## config.mk

```make
export PLATFORM = asap7
export DESIGN_NAME = uart_rx_ctrl
export DESIGN_NICKNAME = d
export VERILOG_FILES = /design/src/rtl/uart_rx_ctrl.sv
export SDC_FILE = /design/constraint.sdc
export NUM_CORES = 1
export LEC_CHECK = 0
export ABC_AREA = 1
export BUFFER_PORTS_ARGS = -buffer_cell BUFx4_ASAP7_75t_R
export CAP_MARGIN = 25
export CORE_MARGIN = 1.5
export CORE_UTILIZATION = 35
export CORNER = BC
export DETAILED_ROUTE_END_ITERATION = 10
export GPL_ROUTABILITY_DRIVEN = 0
export GPL_TIMING_DRIVEN = 0
export PLACE_DENSITY = 0.57
export REMOVE_ABC_BUFFERS = 1
export SYNTH_ARGS = -nofsm -noshare
export SYNTH_HDL_FRONTEND = slang
export SYNTH_SLANG_ARGS = --single-unit
```

## constraint.sdc

```tcl
# times in ps, capacitances in fF
create_clock -name clk -period 250 [get_ports clk]
set_input_delay 25 -clock clk [delete_from_list [all_inputs] [get_ports clk]]
set_output_delay 25 -clock clk [all_outputs]
set_load 1 [all_outputs]
```

## src/rtl/uart_rx_ctrl.sv

```systemverilog
// uart_rx_ctrl: UART receive controller; start detect, majority mid-bit sampling, deserialise, parity/stop check
module uart_rx_ctrl #(
  parameter int DATA_WIDTH = 8
) (
  input  logic                  clk,
  input  logic                  rst,
  input  logic                  rx_in,
  input  logic [5:0]            prescale,
  input  logic                  par_en,
  input  logic                  par_typ,
  input  logic [5:0]            edge_cnt,
  input  logic [3:0]            bit_cnt,
  output logic                  cnt_en,
  output logic [DATA_WIDTH-1:0] p_data,
  output logic                  data_valid,
  output logic                  par_err,
  output logic                  stp_err,
  output logic                  busy
);

  typedef enum logic [2:0] {IDLE, START, DATA, PARITY, STOP, DONE} state_t;

  localparam logic [3:0] LAST_DATA = 4'(DATA_WIDTH + 1);

  state_t                r_state;
  logic                  r_armed;
  logic [2:0]            r_smp;
  logic [DATA_WIDTH-1:0] r_shreg;
  logic [5:0]            w_half;
  logic                  w_bit;
  logic                  w_mid;
  logic                  w_end;

  assign w_half = prescale >> 1;
  assign w_bit  = (r_smp[0] & r_smp[1]) | (r_smp[0] & r_smp[2]) | (r_smp[1] & r_smp[2]);
  assign w_mid  = edge_cnt == w_half + 6'd2;
  assign w_end  = edge_cnt == prescale;
  assign busy   = (r_state == START) || (r_state == DATA) || (r_state == PARITY) || (r_state == STOP);
  assign cnt_en = busy;

  // three raw samples around mid-bit, voted once the third is in
  always_ff @(posedge clk or negedge rst)
    if (!rst) r_smp <= '0;
    else begin
      if (edge_cnt == w_half - 6'd1) r_smp[0] <= rx_in;
      if (edge_cnt == w_half)        r_smp[1] <= rx_in;
      if (edge_cnt == w_half + 6'd1) r_smp[2] <= rx_in;
    end

  // frame sequencer; the decision at the stop mid-point makes p_data/data_valid visible in DONE
  always_ff @(posedge clk or negedge rst)
    if (!rst) begin
      r_state    <= IDLE;
      r_armed    <= 1'b1;
      r_shreg    <= '0;
      p_data     <= '0;
      data_valid <= 1'b0;
      par_err    <= 1'b0;
      stp_err    <= 1'b0;
    end else begin
      case (r_state)
        IDLE:
          if (!r_armed) r_armed <= rx_in;
          else if (!rx_in) begin
            r_state <= START;
            par_err <= 1'b0;
            stp_err <= 1'b0;
          end
        START:
          if (w_mid && w_bit) r_state <= IDLE;
          else if (w_end && bit_cnt == 4'd1) r_state <= DATA;
        DATA: begin
          if (w_mid) r_shreg <= {w_bit, r_shreg[DATA_WIDTH-1:1]};
          if (w_end && bit_cnt == LAST_DATA) r_state <= par_en ? PARITY : STOP;
        end
        PARITY: begin
          if (w_mid) par_err <= w_bit ^ (^r_shreg) ^ par_typ;
          if (w_end) r_state <= STOP;
        end
        STOP:
          if (w_mid) begin
            stp_err <= ~w_bit;
            r_state <= DONE;
            if (w_bit && !par_err) begin
              p_data     <= r_shreg;
              data_valid <= 1'b1;
            end
          end
        DONE: begin
          data_valid <= 1'b0;
          if (stp_err) r_armed <= 1'b0;
          r_state <= IDLE;
        end
        default: r_state <= IDLE;
      endcase
    end

endmodule

```

Word level (Yosys, flattened, before mapping)
Cells that the tools add are included.
{ "classes": {"add_sub_neg": 3, "n_eq_ne": 21, "mux": 21, "n_bitwise": 8, "n_reduce_logical": 21} }
{ "op_table": {"columns": ["cell", "n"], "rows": [
  ["== test 6 bit", 4],
  ["two-way mux 3 bit", 8],
  ["one-hot mux 3 bit (5 select lines)", 1],
  ["!= test 2 bit, second input constant", 6],
  ["two-way mux 1 bit", 8],
  ["one-hot mux 1 bit (2 select lines)", 4],
  ["AND reduction 4 bit", 2],
  ["nonzero test 2 bit", 4],
  ["parity 8 bit", 1],
  ["adder 5 x 1 -> 6 bit, second input constant", 1],
  ["adder 5 x 2 -> 6 bit, second input constant", 1],
  ["== test 3 x 2 -> 1 bit, second input constant", 2],
  ["== test 3 bit, second input constant", 2],
  ["== test 6 x 5 -> 1 bit", 1],
  ["AND reduction 3 bit", 2],
  ["AND reduction 6 bit", 1],
  ["subtractor 5 x 1 -> 6 bit, second input constant", 1],
  ["== test 4 x 1 -> 1 bit, second input constant", 1],
  ["== test 4 bit, second input constant", 1],
  ["logical AND 1 bit", 4],
  ["!= test 2 x 1 -> 1 bit, second input constant", 2],
  ["AND reduction 2 bit", 2],
  ["AND 1 bit", 3],
  ["== test 3 x 1 -> 1 bit, second input constant", 1],
  ["7 further kinds", 11]
]} }
{ "totals": {"reg_bits": 26, "inputBits": 21, "output_inout_bits": 13, "wordCells": 84} }

Logic depth before layout (Yosys ltp)
Gate-level depths: netlist (run 1).
{ "logic_depth": {"ltp_word": 7, "mapped_depth": 11, "ltp_nobuf": 10} }

Least setup slack after synthesis (run 1)
Ideal clock, no wire load.
{ "synth_timing": {"kind": "register to register", "start": "reg r_state[2]", "end": "reg p_data[6]", "setup_ps": 14.6, "arrival_time_ps": 178.8, "t_required_ps": 235.4, "slack_ps": 56.6, "path_stages_with_launch": 8, "n_path_buf": 1, "synth_period_minus_slack_ps": 193.4, "cell_sequence": "DFFASRHQNx1 INVx1 AND3x1 AND3x1 NAND2x2 BUFx6f NOR2x1 AO21x2"} }
{ "synth_via": {"elab_chain_len": 2} }
{ "synth_rtl": {"columns": ["element", "line", "source"], "rows": [
  ["from (decl)", "25", "state_t r_state;"],
  ["from (signal assigned)", "74", "if (w_end && bit_cnt == LAST_DATA) r_state <= par_en ? PARITY : STOP;"],
  ["== test 3 bit", "61", "case (r_state)"],
  ["AND reduction 3 bit (no line)", null, null],
  ["to (signal assigned)", "85", "p_data <= r_shreg;"],
  ["to (decl)", "14", "output logic [DATA_WIDTH-1:0] p_data,"]
]} }
Every way passes these cells.
A chain may end at the register's enable or synchronous reset.

Final worst setup path (run 1)
{ "layout_timing": {"start": "reg r_state[2]", "end": "reg p_data[4]"} }
Same word-level chain as after synthesis.

==> results of run 1 <==
-- kinds of logic (layout without fill, tap and decap cells) --
family          after synthesis  count (layout)  synth area share, %
compound gates               52              52                17.71
xor+xnor                     29              29                14.67
fa+ha+maj                     1               1               0.4076
buf+inv                      42              73                7.790
flops                        26              26                30.62
other cells                   1              26               0.1359
simple gates                 94              94                28.67
-- cells in the final DEF (no fill, tap or decap) --
| master | instances |
|---|---|
| OA21x2_ASAP7_75t_R | 9 |
| NAND3x1_ASAP7_75t_R | 3 |
| NOR2x1_ASAP7_75t_R | 32 |
| BUFx4_ASAP7_75t_R | 33 |
| DFFASRHQNx1_ASAP7_75t_R | 26 |
| AO32x1_ASAP7_75t_R | 1 |
| AO21x1_ASAP7_75t_R | 13 |
| OR5x1_ASAP7_75t_R | 1 |
| XNOR2x1_ASAP7_75t_R | 3 |
| XOR2x2_ASAP7_75t_R | 20 |
| AO21x2_ASAP7_75t_R | 2 |
| TIEHIx1_ASAP7_75t_R | 26 |
| OR4x1_ASAP7_75t_R | 1 |
| AOI21x1_ASAP7_75t_R | 10 |
| MAJx2_ASAP7_75t_R | 1 |
| INVx3_ASAP7_75t_R | 1 |
| NAND2x2_ASAP7_75t_R | 7 |
| XNOR2x2_ASAP7_75t_R | 4 |
| NAND2x1_ASAP7_75t_R | 28 |
| XOR2x1_ASAP7_75t_R | 2 |
| NOR2x2_ASAP7_75t_R | 5 |
| OAI21x1_ASAP7_75t_R | 11 |
| AND3x1_ASAP7_75t_R | 11 |
| OAI22x1_ASAP7_75t_R | 2 |
| AND4x1_ASAP7_75t_R | 3 |
| BUFx2_ASAP7_75t_R | 5 |
| AND2x2_ASAP7_75t_R | 3 |
| AOI22x1_ASAP7_75t_R | 4 |
| INVx1_ASAP7_75t_R | 34 |
-- worst reg2reg max path, delay by kind of cell (launching register included) --
kind	cells	stage delay, ps
flip-flops	1	61
buffers and inverters	1	24
AO/OA/AOI/OAI	1	14
AND/OR/NAND/NOR	4	97
-- per-layer routing --
layer	share of wire [%]	global-route usage (%)	wire length, um
M3	48	7.588	247
M4	6.6	1.081	34
M6	0	0	0
M5	3.7	1.566	19
M7	0	0	0
M2	42	9.729	219
-- where the power goes --
part	total, mW	leakage, nW	switching (mW)	internal, mW
Combinational	0.525	18.6	0.253	0.271
Clock	0.0698	0.179	0.0508	0.0190
Sequential	0.257	2.94	0.0554	0.202
Total	0.852	21.7	0.360	0.492
-- timing repair --
action                                 4_1_cts  5_1_grt
setup endpoints to repair                    0        0
hold buffers                                 1        1
endpoints found under the hold margin       26        2
-- final timing paths --
check | startpoint | end | slack [ps] | cells past startpoint
max | r_state[2] | p_data[4] | 43 | 6
max in group asynchronous | rst | r_armed | 204 | 3
min reg2reg | r_armed | r_armed | 39 | 1
min | par_en | r_state[1] | 3 | 3
min in group asynchronous | rst | p_data[2] | 11 | 3
max reg2reg | r_state[2] | p_data[4] | 43 | 6
-- final cells by class --
| cell class | instances | area, sq um |
|---|---|---|
| fillers | 501 | 52.21 |
| clock buffers | 3 | 0.2187 |
| inverters | 34 | 1.487 |
| multi-input cells | 176 | 19.79 |
| repair buffers | 35 | 3.514 |
| tie cells | 26 | 1.137 |
| flip-flops and latches | 26 | 9.856 |
| clock inverters | 1 | 0.07290 |
| well taps | 70 | 2.041 |
-- registers in the layout, indices dropped and copies added, names as in the netlist --
| signal | flops |
|---|---|
| stp_err | 1 |
| par_err | 1 |
| p_data | 8 |
| r_state | 3 |
| r_smp | 3 |
| r_armed | 1 |
| r_shreg | 8 |
| data_valid | 1 |
==> impl_metrics.prom, run 1 <==
# TYPE chip_impl_metric gauge
chip_impl_info{name="worst_path_max_delay_cell",value="DFFASRHQNx1_ASAP7_75t_R"} 1
chip_impl_metric{name="place_worst_setup_slack",unit="ps"} 31.84
chip_impl_metric{name="leakage",unit="nW"} 21.69
chip_impl_metric{name="cts.repair_timing.setup_buffer_count",unit=""} 0
chip_impl_metric{name="crit_arrival",unit="ps"} 233
chip_impl_metric{name="p_per_area",unit="nW/um^2"} 22360
chip_impl_info{name="status",value="completed"} 1
chip_impl_metric{name="drive_gt1_share",unit="%"} 29.90
chip_impl_info{name="synth_largest_area_cell",value="DFFASRHQNx1_ASAP7_75t_R"} 1
chip_impl_metric{name="skew",unit="ps"} 3.362
chip_impl_metric{name="n_antenna_cell",unit=""} 0
chip_impl_metric{name="finalHoldWorstSlack",unit="ps"} 3.120
chip_impl_metric{name="core",unit="sq um"} 90.32
chip_impl_info{name="cp-start-kind",value="register"} 1
chip_impl_metric{name="ctsResizeCount",unit=""} 0
chip_impl_metric{name="drt_iter0_markers",unit=""} 50
chip_impl_info{name="timing_worst_setup_path_type",value="reg -> reg"} 1
chip_impl_metric{name="worst-path-max-fanout",unit=""} 16
chip_impl_metric{name="post_synth_instance_area",unit="sq um"} 32.19
chip_impl_metric{name="setup_ws",unit="ps"} 43.03
chip_impl_metric{name="wire_per_inst",unit="um"} 1.399
chip_impl_metric{name="dr.pass1.iters",unit=""} 3
chip_impl_metric{name="clock.fmax",unit="MHz"} 4832
chip_impl_metric{name="finish.cell_count_without_fillers",unit=""} 371
chip_impl_info{name="worst_path_most_repeated_cell",value="AND3x1_ASAP7_75t_R"} 1
chip_impl_metric{name="final_antenna_net_count",unit=""} 0
chip_impl_metric{name="die_area",unit="sq um"} 158.5
chip_impl_info{name="top_count_cell_post_synth",value="INVx1_ASAP7_75t_R"} 1
chip_impl_metric{name="nets",unit=""} 323
chip_impl_metric{name="report.final.slew_viol_count",unit=""} 0
chip_impl_metric{name="worstPathRequired",unit="ps"} 276
chip_impl_metric{name="gr-usage-all-layers",unit="%"} 4.079
chip_impl_metric{name="initial_core_util",unit="%"} 35.64
chip_impl_metric{name="path_clk_slew",unit="ps"} 34
chip_impl_metric{name="syn_avg_cell_area",unit="sq um"} 0.1314
chip_impl_metric{name="maxCapViolations",unit=""} 0
chip_impl_metric{name="grt_start_max_net_pins",unit=""} 27
chip_impl_metric{name="place_hpwl",unit="um"} 431.6
chip_impl_info{name="worst_hold_path_class",value="in -> reg"} 1
chip_impl_metric{name="synth_seq_area_share",unit="%"} 30.62
chip_impl_metric{name="area.growth.synth_to_final",unit="%"} 18.39
chip_impl_metric{name="placedCellCount",unit=""} 365
chip_impl_metric{name="detailroute.via_count",unit=""} 2017
chip_impl_info{name="post_synth_most_frequent_cells",value="INVx1_ASAP7_75t_R, NOR2x1_ASAP7_75t_R, NAND2x1_ASAP7_75t_R"} 1
chip_impl_info{name="ys_top_cells_by_area",value="DFFASRHQNx1_ASAP7_75t_R, XOR2x2_ASAP7_75t_R, NOR2x1_ASAP7_75t_R, NAND2x1_ASAP7_75t_R, INVx1_ASAP7_75t_R"} 1
chip_impl_metric{name="die_w",unit="um"} 12.59
chip_impl_metric{name="period_share",unit="%"} 82.79
chip_impl_info{name="ctsRootBufferMaster",value="BUFx2_ASAP7_75t_R"} 1
chip_impl_metric{name="hold_violations",unit=""} 0
chip_impl_metric{name="grt_pass1_vias",unit=""} 1915
chip_impl_metric{name="period_minus_slack",unit="ps"} 207.0
chip_impl_metric{name="setup_viol",unit=""} 0
chip_impl_metric{name="peakVddDrop",unit="V"} 0.005747
chip_impl_metric{name="row_count",unit=""} 35
chip_impl_metric{name="slew-limit-headroom",unit="%"} 82.27
chip_impl_metric{name="clk_path_buf_depth",unit=""} 2
chip_impl_metric{name="die_height",unit="um"} 12.59
chip_impl_metric{name="power",unit="mW"} 0.8521
chip_impl_metric{name="totalWireLength",unit="um"} 519
chip_impl_info{name="critical_path.endpoint_type",value="register"} 1
chip_impl_info{name="path_delay_family",value="simple AND/OR/NAND/NOR gates"} 1
chip_impl_metric{name="clock_latency_at_the_later_pin_of_the_worst_skew_pair",unit="ps"} 38
chip_impl_metric{name="grt_first_pass_wirelength",unit="um"} 882
chip_impl_metric{name="routed_via_density",unit=""} 5.437
chip_impl_metric{name="portBuffers",unit=""} 33
chip_impl_metric{name="cp_slowest_stage_delay",unit="ps"} 61
chip_impl_info{name="timing.critical_path.cells",value="INVx1 -> AND3x1 -> AND3x1 -> NAND2x2 -> NOR2x1 -> AO21x1"} 1
chip_impl_metric{name="total_cell_area_at_the_placement_stage",unit="sq um"} 37.67
chip_impl_metric{name="netlist_instances",unit=""} 245
chip_impl_metric{name="worst_path_buffer_plus_inverter_count",unit=""} 1
chip_impl_metric{name="fin_setup_tns",unit="ps"} 0
chip_impl_metric{name="floorplan.io_pins",unit=""} 34
chip_impl_metric{name="tightest_slew",unit="ps"} 56.74
chip_impl_metric{name="number_of_warnings_reported_in_the_yosys_synthesis_log",unit=""} 1
chip_impl_metric{name="post-route-util",unit="%"} 42.20
chip_impl_metric{name="cts-htree-levels",unit=""} 1
chip_impl_metric{name="global_route.overflow_total",unit=""} 0
chip_impl_info{name="unrepaired_setup_endpoints_after_global_routing",value="false"} 1
chip_impl_metric{name="postLayoutCellArea",unit="sq um"} 38.11
chip_impl_metric{name="remaining_drc_errors",unit=""} 0
chip_impl_metric{name="total_number_of_clock_tree_sinks",unit=""} 26
chip_impl_metric{name="post_synthesis_register_bit_count",unit=""} 26
chip_impl_metric{name="cts_inserted_buffers",unit=""} 3
chip_impl_metric{name="netlist-cell-type-count",unit=""} 28
chip_impl_info{name="main_synth_ff_type",value="DFFASRHQNx1_ASAP7_75t_R"} 1
chip_impl_metric{name="post-synth-top-area-fraction",unit="%"} 30.62
chip_impl_metric{name="synthArstFlopShare",unit="%"} 100.0
chip_impl_info{name="tritoncts",value="built"} 1
Power figures use the tool's default switching activity.
==> inputs of run 2 (changes only) <==
- clock period: 250 -> 210 ps (I/O delays scaled with it)
==> run 2 against run 1 <==
Effect of this change: clock skew rose by 0.42 ps; via count rose by 1.5%; critical path depth down 1; core utilization increased by 0.52 points; maximum frequency is 3.6% higher; worst hold slack better by 5.2 ps; sequential power up 19%; final cell count is 1.6% higher; setup slack got worse by 33 ps; cell area grew 1.2%; flip-flop and latch count unchanged; register-to-register slack worse by 33 ps.
==> impl_metrics.prom, run 2 (same netlist as run 1, synthesis figures left out) <==
# TYPE chip_impl_metric gauge
chip_impl_metric{name="cts_inserted_buffers",unit=""} 3
chip_impl_metric{name="worst-path-max-fanout",unit=""} 15
chip_impl_metric{name="gr-usage-all-layers",unit="%"} 4.174
chip_impl_metric{name="area.growth.synth_to_final",unit="%"} 19.84
chip_impl_metric{name="remaining_drc_errors",unit=""} 0
chip_impl_metric{name="setup_viol",unit=""} 0
chip_impl_metric{name="worstPathRequired",unit="ps"} 236
chip_impl_metric{name="n_antenna_cell",unit=""} 0
chip_impl_metric{name="global_route.overflow_total",unit=""} 0
chip_impl_metric{name="power.sequential.fraction",unit="%"} 29.8
chip_impl_metric{name="detailroute.via_count",unit=""} 2047
chip_impl_info{name="layout.cells.most_common",value="INVx1_ASAP7_75t_R"} 1
chip_impl_metric{name="cp_slowest_stage_delay",unit="ps"} 64
chip_impl_metric{name="clk_path_buf_depth",unit=""} 2
chip_impl_metric{name="nets",unit=""} 329
chip_impl_info{name="final_cell_mix",value="INVx1_ASAP7_75t_R, BUFx4_ASAP7_75t_R, NOR2x1_ASAP7_75t_R"} 1
chip_impl_metric{name="p_comb_share",unit="%"} 62.0
chip_impl_metric{name="grt_pass1_vias",unit=""} 1936
chip_impl_metric{name="wire_per_inst",unit="um"} 1.398
chip_impl_metric{name="leakage",unit="nW"} 22.08
chip_impl_info{name="timing_worst_setup_path_type",value="reg -> reg"} 1
chip_impl_metric{name="tightest_slew",unit="ps"} 84.39
chip_impl_metric{name="slew-limit-headroom",unit="%"} 73.63
chip_impl_metric{name="seqCellArea",unit="sq um"} 9.856
chip_impl_metric{name="place_hpwl",unit="um"} 431.6
chip_impl_metric{name="routed_via_density",unit=""} 5.430
chip_impl_metric{name="clock_latency_at_the_later_pin_of_the_worst_skew_pair",unit="ps"} 39
chip_impl_info{name="cp-start-kind",value="register"} 1
chip_impl_metric{name="fillers",unit=""} 503
chip_impl_metric{name="drive_gt1_share",unit="%"} 31.27
chip_impl_info{name="status",value="completed"} 1
chip_impl_metric{name="switchingPower",unit="mW"} 0.4305
chip_impl_info{name="worst_path_most_repeated_cell",value="INVx1_ASAP7_75t_R"} 1
chip_impl_metric{name="area_of_the_multi_input_gates",unit="sq um"} 19.79
chip_impl_info{name="largest_registers",value="p_data (8), r_shreg (8)"} 1
chip_impl_metric{name="initial_core_util",unit="%"} 35.64
chip_impl_metric{name="die_area",unit="sq um"} 158.5
chip_impl_metric{name="totalWireLength",unit="um"} 527
chip_impl_metric{name="drt_iter0_markers",unit=""} 47
chip_impl_metric{name="postLayoutCellArea",unit="sq um"} 38.58
chip_impl_metric{name="power.share.switching",unit="%"} 42.06
chip_impl_info{name="ctsRootBufferMaster",value="BUFx2_ASAP7_75t_R"} 1
chip_impl_metric{name="skew",unit="ps"} 3.779
chip_impl_metric{name="grt_start_max_net_pins",unit=""} 26
chip_impl_metric{name="report.final.slew_viol_count",unit=""} 0
chip_impl_info{name="unrepaired_setup_endpoints_after_global_routing",value="false"} 1
chip_impl_info{name="timing.critical_path.cells",value="INVx1 -> AND3x1 -> INVx1 -> NOR2x2 -> OA21x2"} 1
chip_impl_metric{name="total_number_of_clock_tree_sinks",unit=""} 26
chip_impl_metric{name="peakVddDrop",unit="V"} 0.006849
chip_impl_metric{name="floorplan.io_pins",unit=""} 34
chip_impl_metric{name="die_w",unit="um"} 12.59
chip_impl_info{name="worst_path_max_delay_cell",value="DFFASRHQNx1_ASAP7_75t_R"} 1
chip_impl_metric{name="die_height",unit="um"} 12.59
chip_impl_info{name="worst_hold_path_class",value="in -> async"} 1
chip_impl_metric{name="crit_arrival",unit="ps"} 226
chip_impl_metric{name="hold_violations",unit=""} 0
chip_impl_metric{name="period_minus_slack",unit="ps"} 199.7
chip_impl_info{name="tritoncts",value="built"} 1
chip_impl_metric{name="clock.fmax",unit="MHz"} 5008
chip_impl_info{name="critPathLaunch",value="r_state[1]"} 1
chip_impl_metric{name="clock_power_share",unit="%"} 8.2
chip_impl_info{name="critical_path.endpoint_type",value="register"} 1
chip_impl_info{name="timing.rr.start",value="r_state[1]"} 1
chip_impl_metric{name="total_cell_area_at_the_placement_stage",unit="sq um"} 37.67
chip_impl_metric{name="fin_setup_tns",unit="ps"} 0
chip_impl_metric{name="grt_first_pass_wirelength",unit="um"} 900
chip_impl_metric{name="post-route-util",unit="%"} 42.71
chip_impl_metric{name="maxCapViolations",unit=""} 0
chip_impl_metric{name="cts-htree-levels",unit=""} 1
chip_impl_metric{name="p_per_area",unit="nW/um^2"} 26530
chip_impl_metric{name="rr_worst_depth",unit=""} 5
chip_impl_metric{name="cell_internal_power",unit="mW"} 0.5930
chip_impl_metric{name="dr.pass1.iters",unit=""} 3
chip_impl_metric{name="path_clk_slew",unit="ps"} 35
chip_impl_metric{name="portBuffers",unit=""} 33
chip_impl_metric{name="final_antenna_net_count",unit=""} 0
chip_impl_metric{name="core",unit="sq um"} 90.32
chip_impl_metric{name="row_count",unit=""} 35
chip_impl_metric{name="period_share",unit="%"} 95.09
-- run 2: path summary, 6_finish.rpt --
path	to	slack, ps
worst max-delay path	r_shreg[1]	10
worst min-delay path	r_armed	8
worst max register to register	r_shreg[1]	10
worst min register to register	r_armed	39
max in group asynchronous	r_state[2]	145
min in group clk	r_state[1]	10
-- run 2: metal layers --
metal	wire [um]	up-vias	share of wire (%)	track usage [%]
M7	0	-	0	0
M6	0	0	0	0
M5	18	0	3.4	1.566
M4	30	14	5.7	1.031
M3	256	59	49	8.002
M2	222	1107	42	9.773
M1	-	867	-	-
-- run 2: area by class of cell --
type | instances | area share, %
Clock buffer | 3 | 0.5669
Clock inverter | 1 | 0.1890
Inverter | 34 | 3.855
Multi-Input combinational cell | 176 | 51.29
Sequential cell | 26 | 25.55
Tap cell | 70 | 5.291
Tie cell | 26 | 2.948
Timing Repair Buffer | 41 | 10.32
-- run 2: worst max-delay path, delay by kind of cell, from the launching register on --
kind | cells | cell delay, ps
AND/OR/NAND/NOR | 2 | 59
AO/OA/AOI/OAI | 1 | 23
buffers and inverters | 2 | 37
flip-flops | 1 | 64
-- run 2: what timing repair did --
action | in CTS | in global routing
setup endpoints to repair | 0 | 6
hold endpoints to repair | 27 | 1
resized for setup | 0 | 0
hold buffers | 5 | 1
setup buffers | 0 | 2
-- run 2: per-stage QoR --
stage | hold WS, ps | setup WS [ps] | instances | power (mW)
3_5_place_dp | 31.12 | -4.159 | 365 | 0.9415
2_1_floorplan | -4.792 | 25.61 | 262 | 0.8188
5_1_grt | 9.365 | 1.207 | 377 | 1.065
4_1_cts | 0.04719 | 4.228 | 374 | 1.025
3_3_place_gp | 31.19 | -3.063 | 365 | 0.9383
6_report | 8.357 | 10.30 | 377 | 1.024
-- run 2: power groups by stage --
stage                     Clock, mW  Combinational (mW)  Sequential, mW
after floorplan                   0               0.514           0.305
after global placement            0               0.626           0.312
after detailed placement          0               0.629           0.313
after CTS                    0.0862               0.632           0.307
after global routing         0.0896               0.665           0.310
final                        0.0836               0.635           0.305
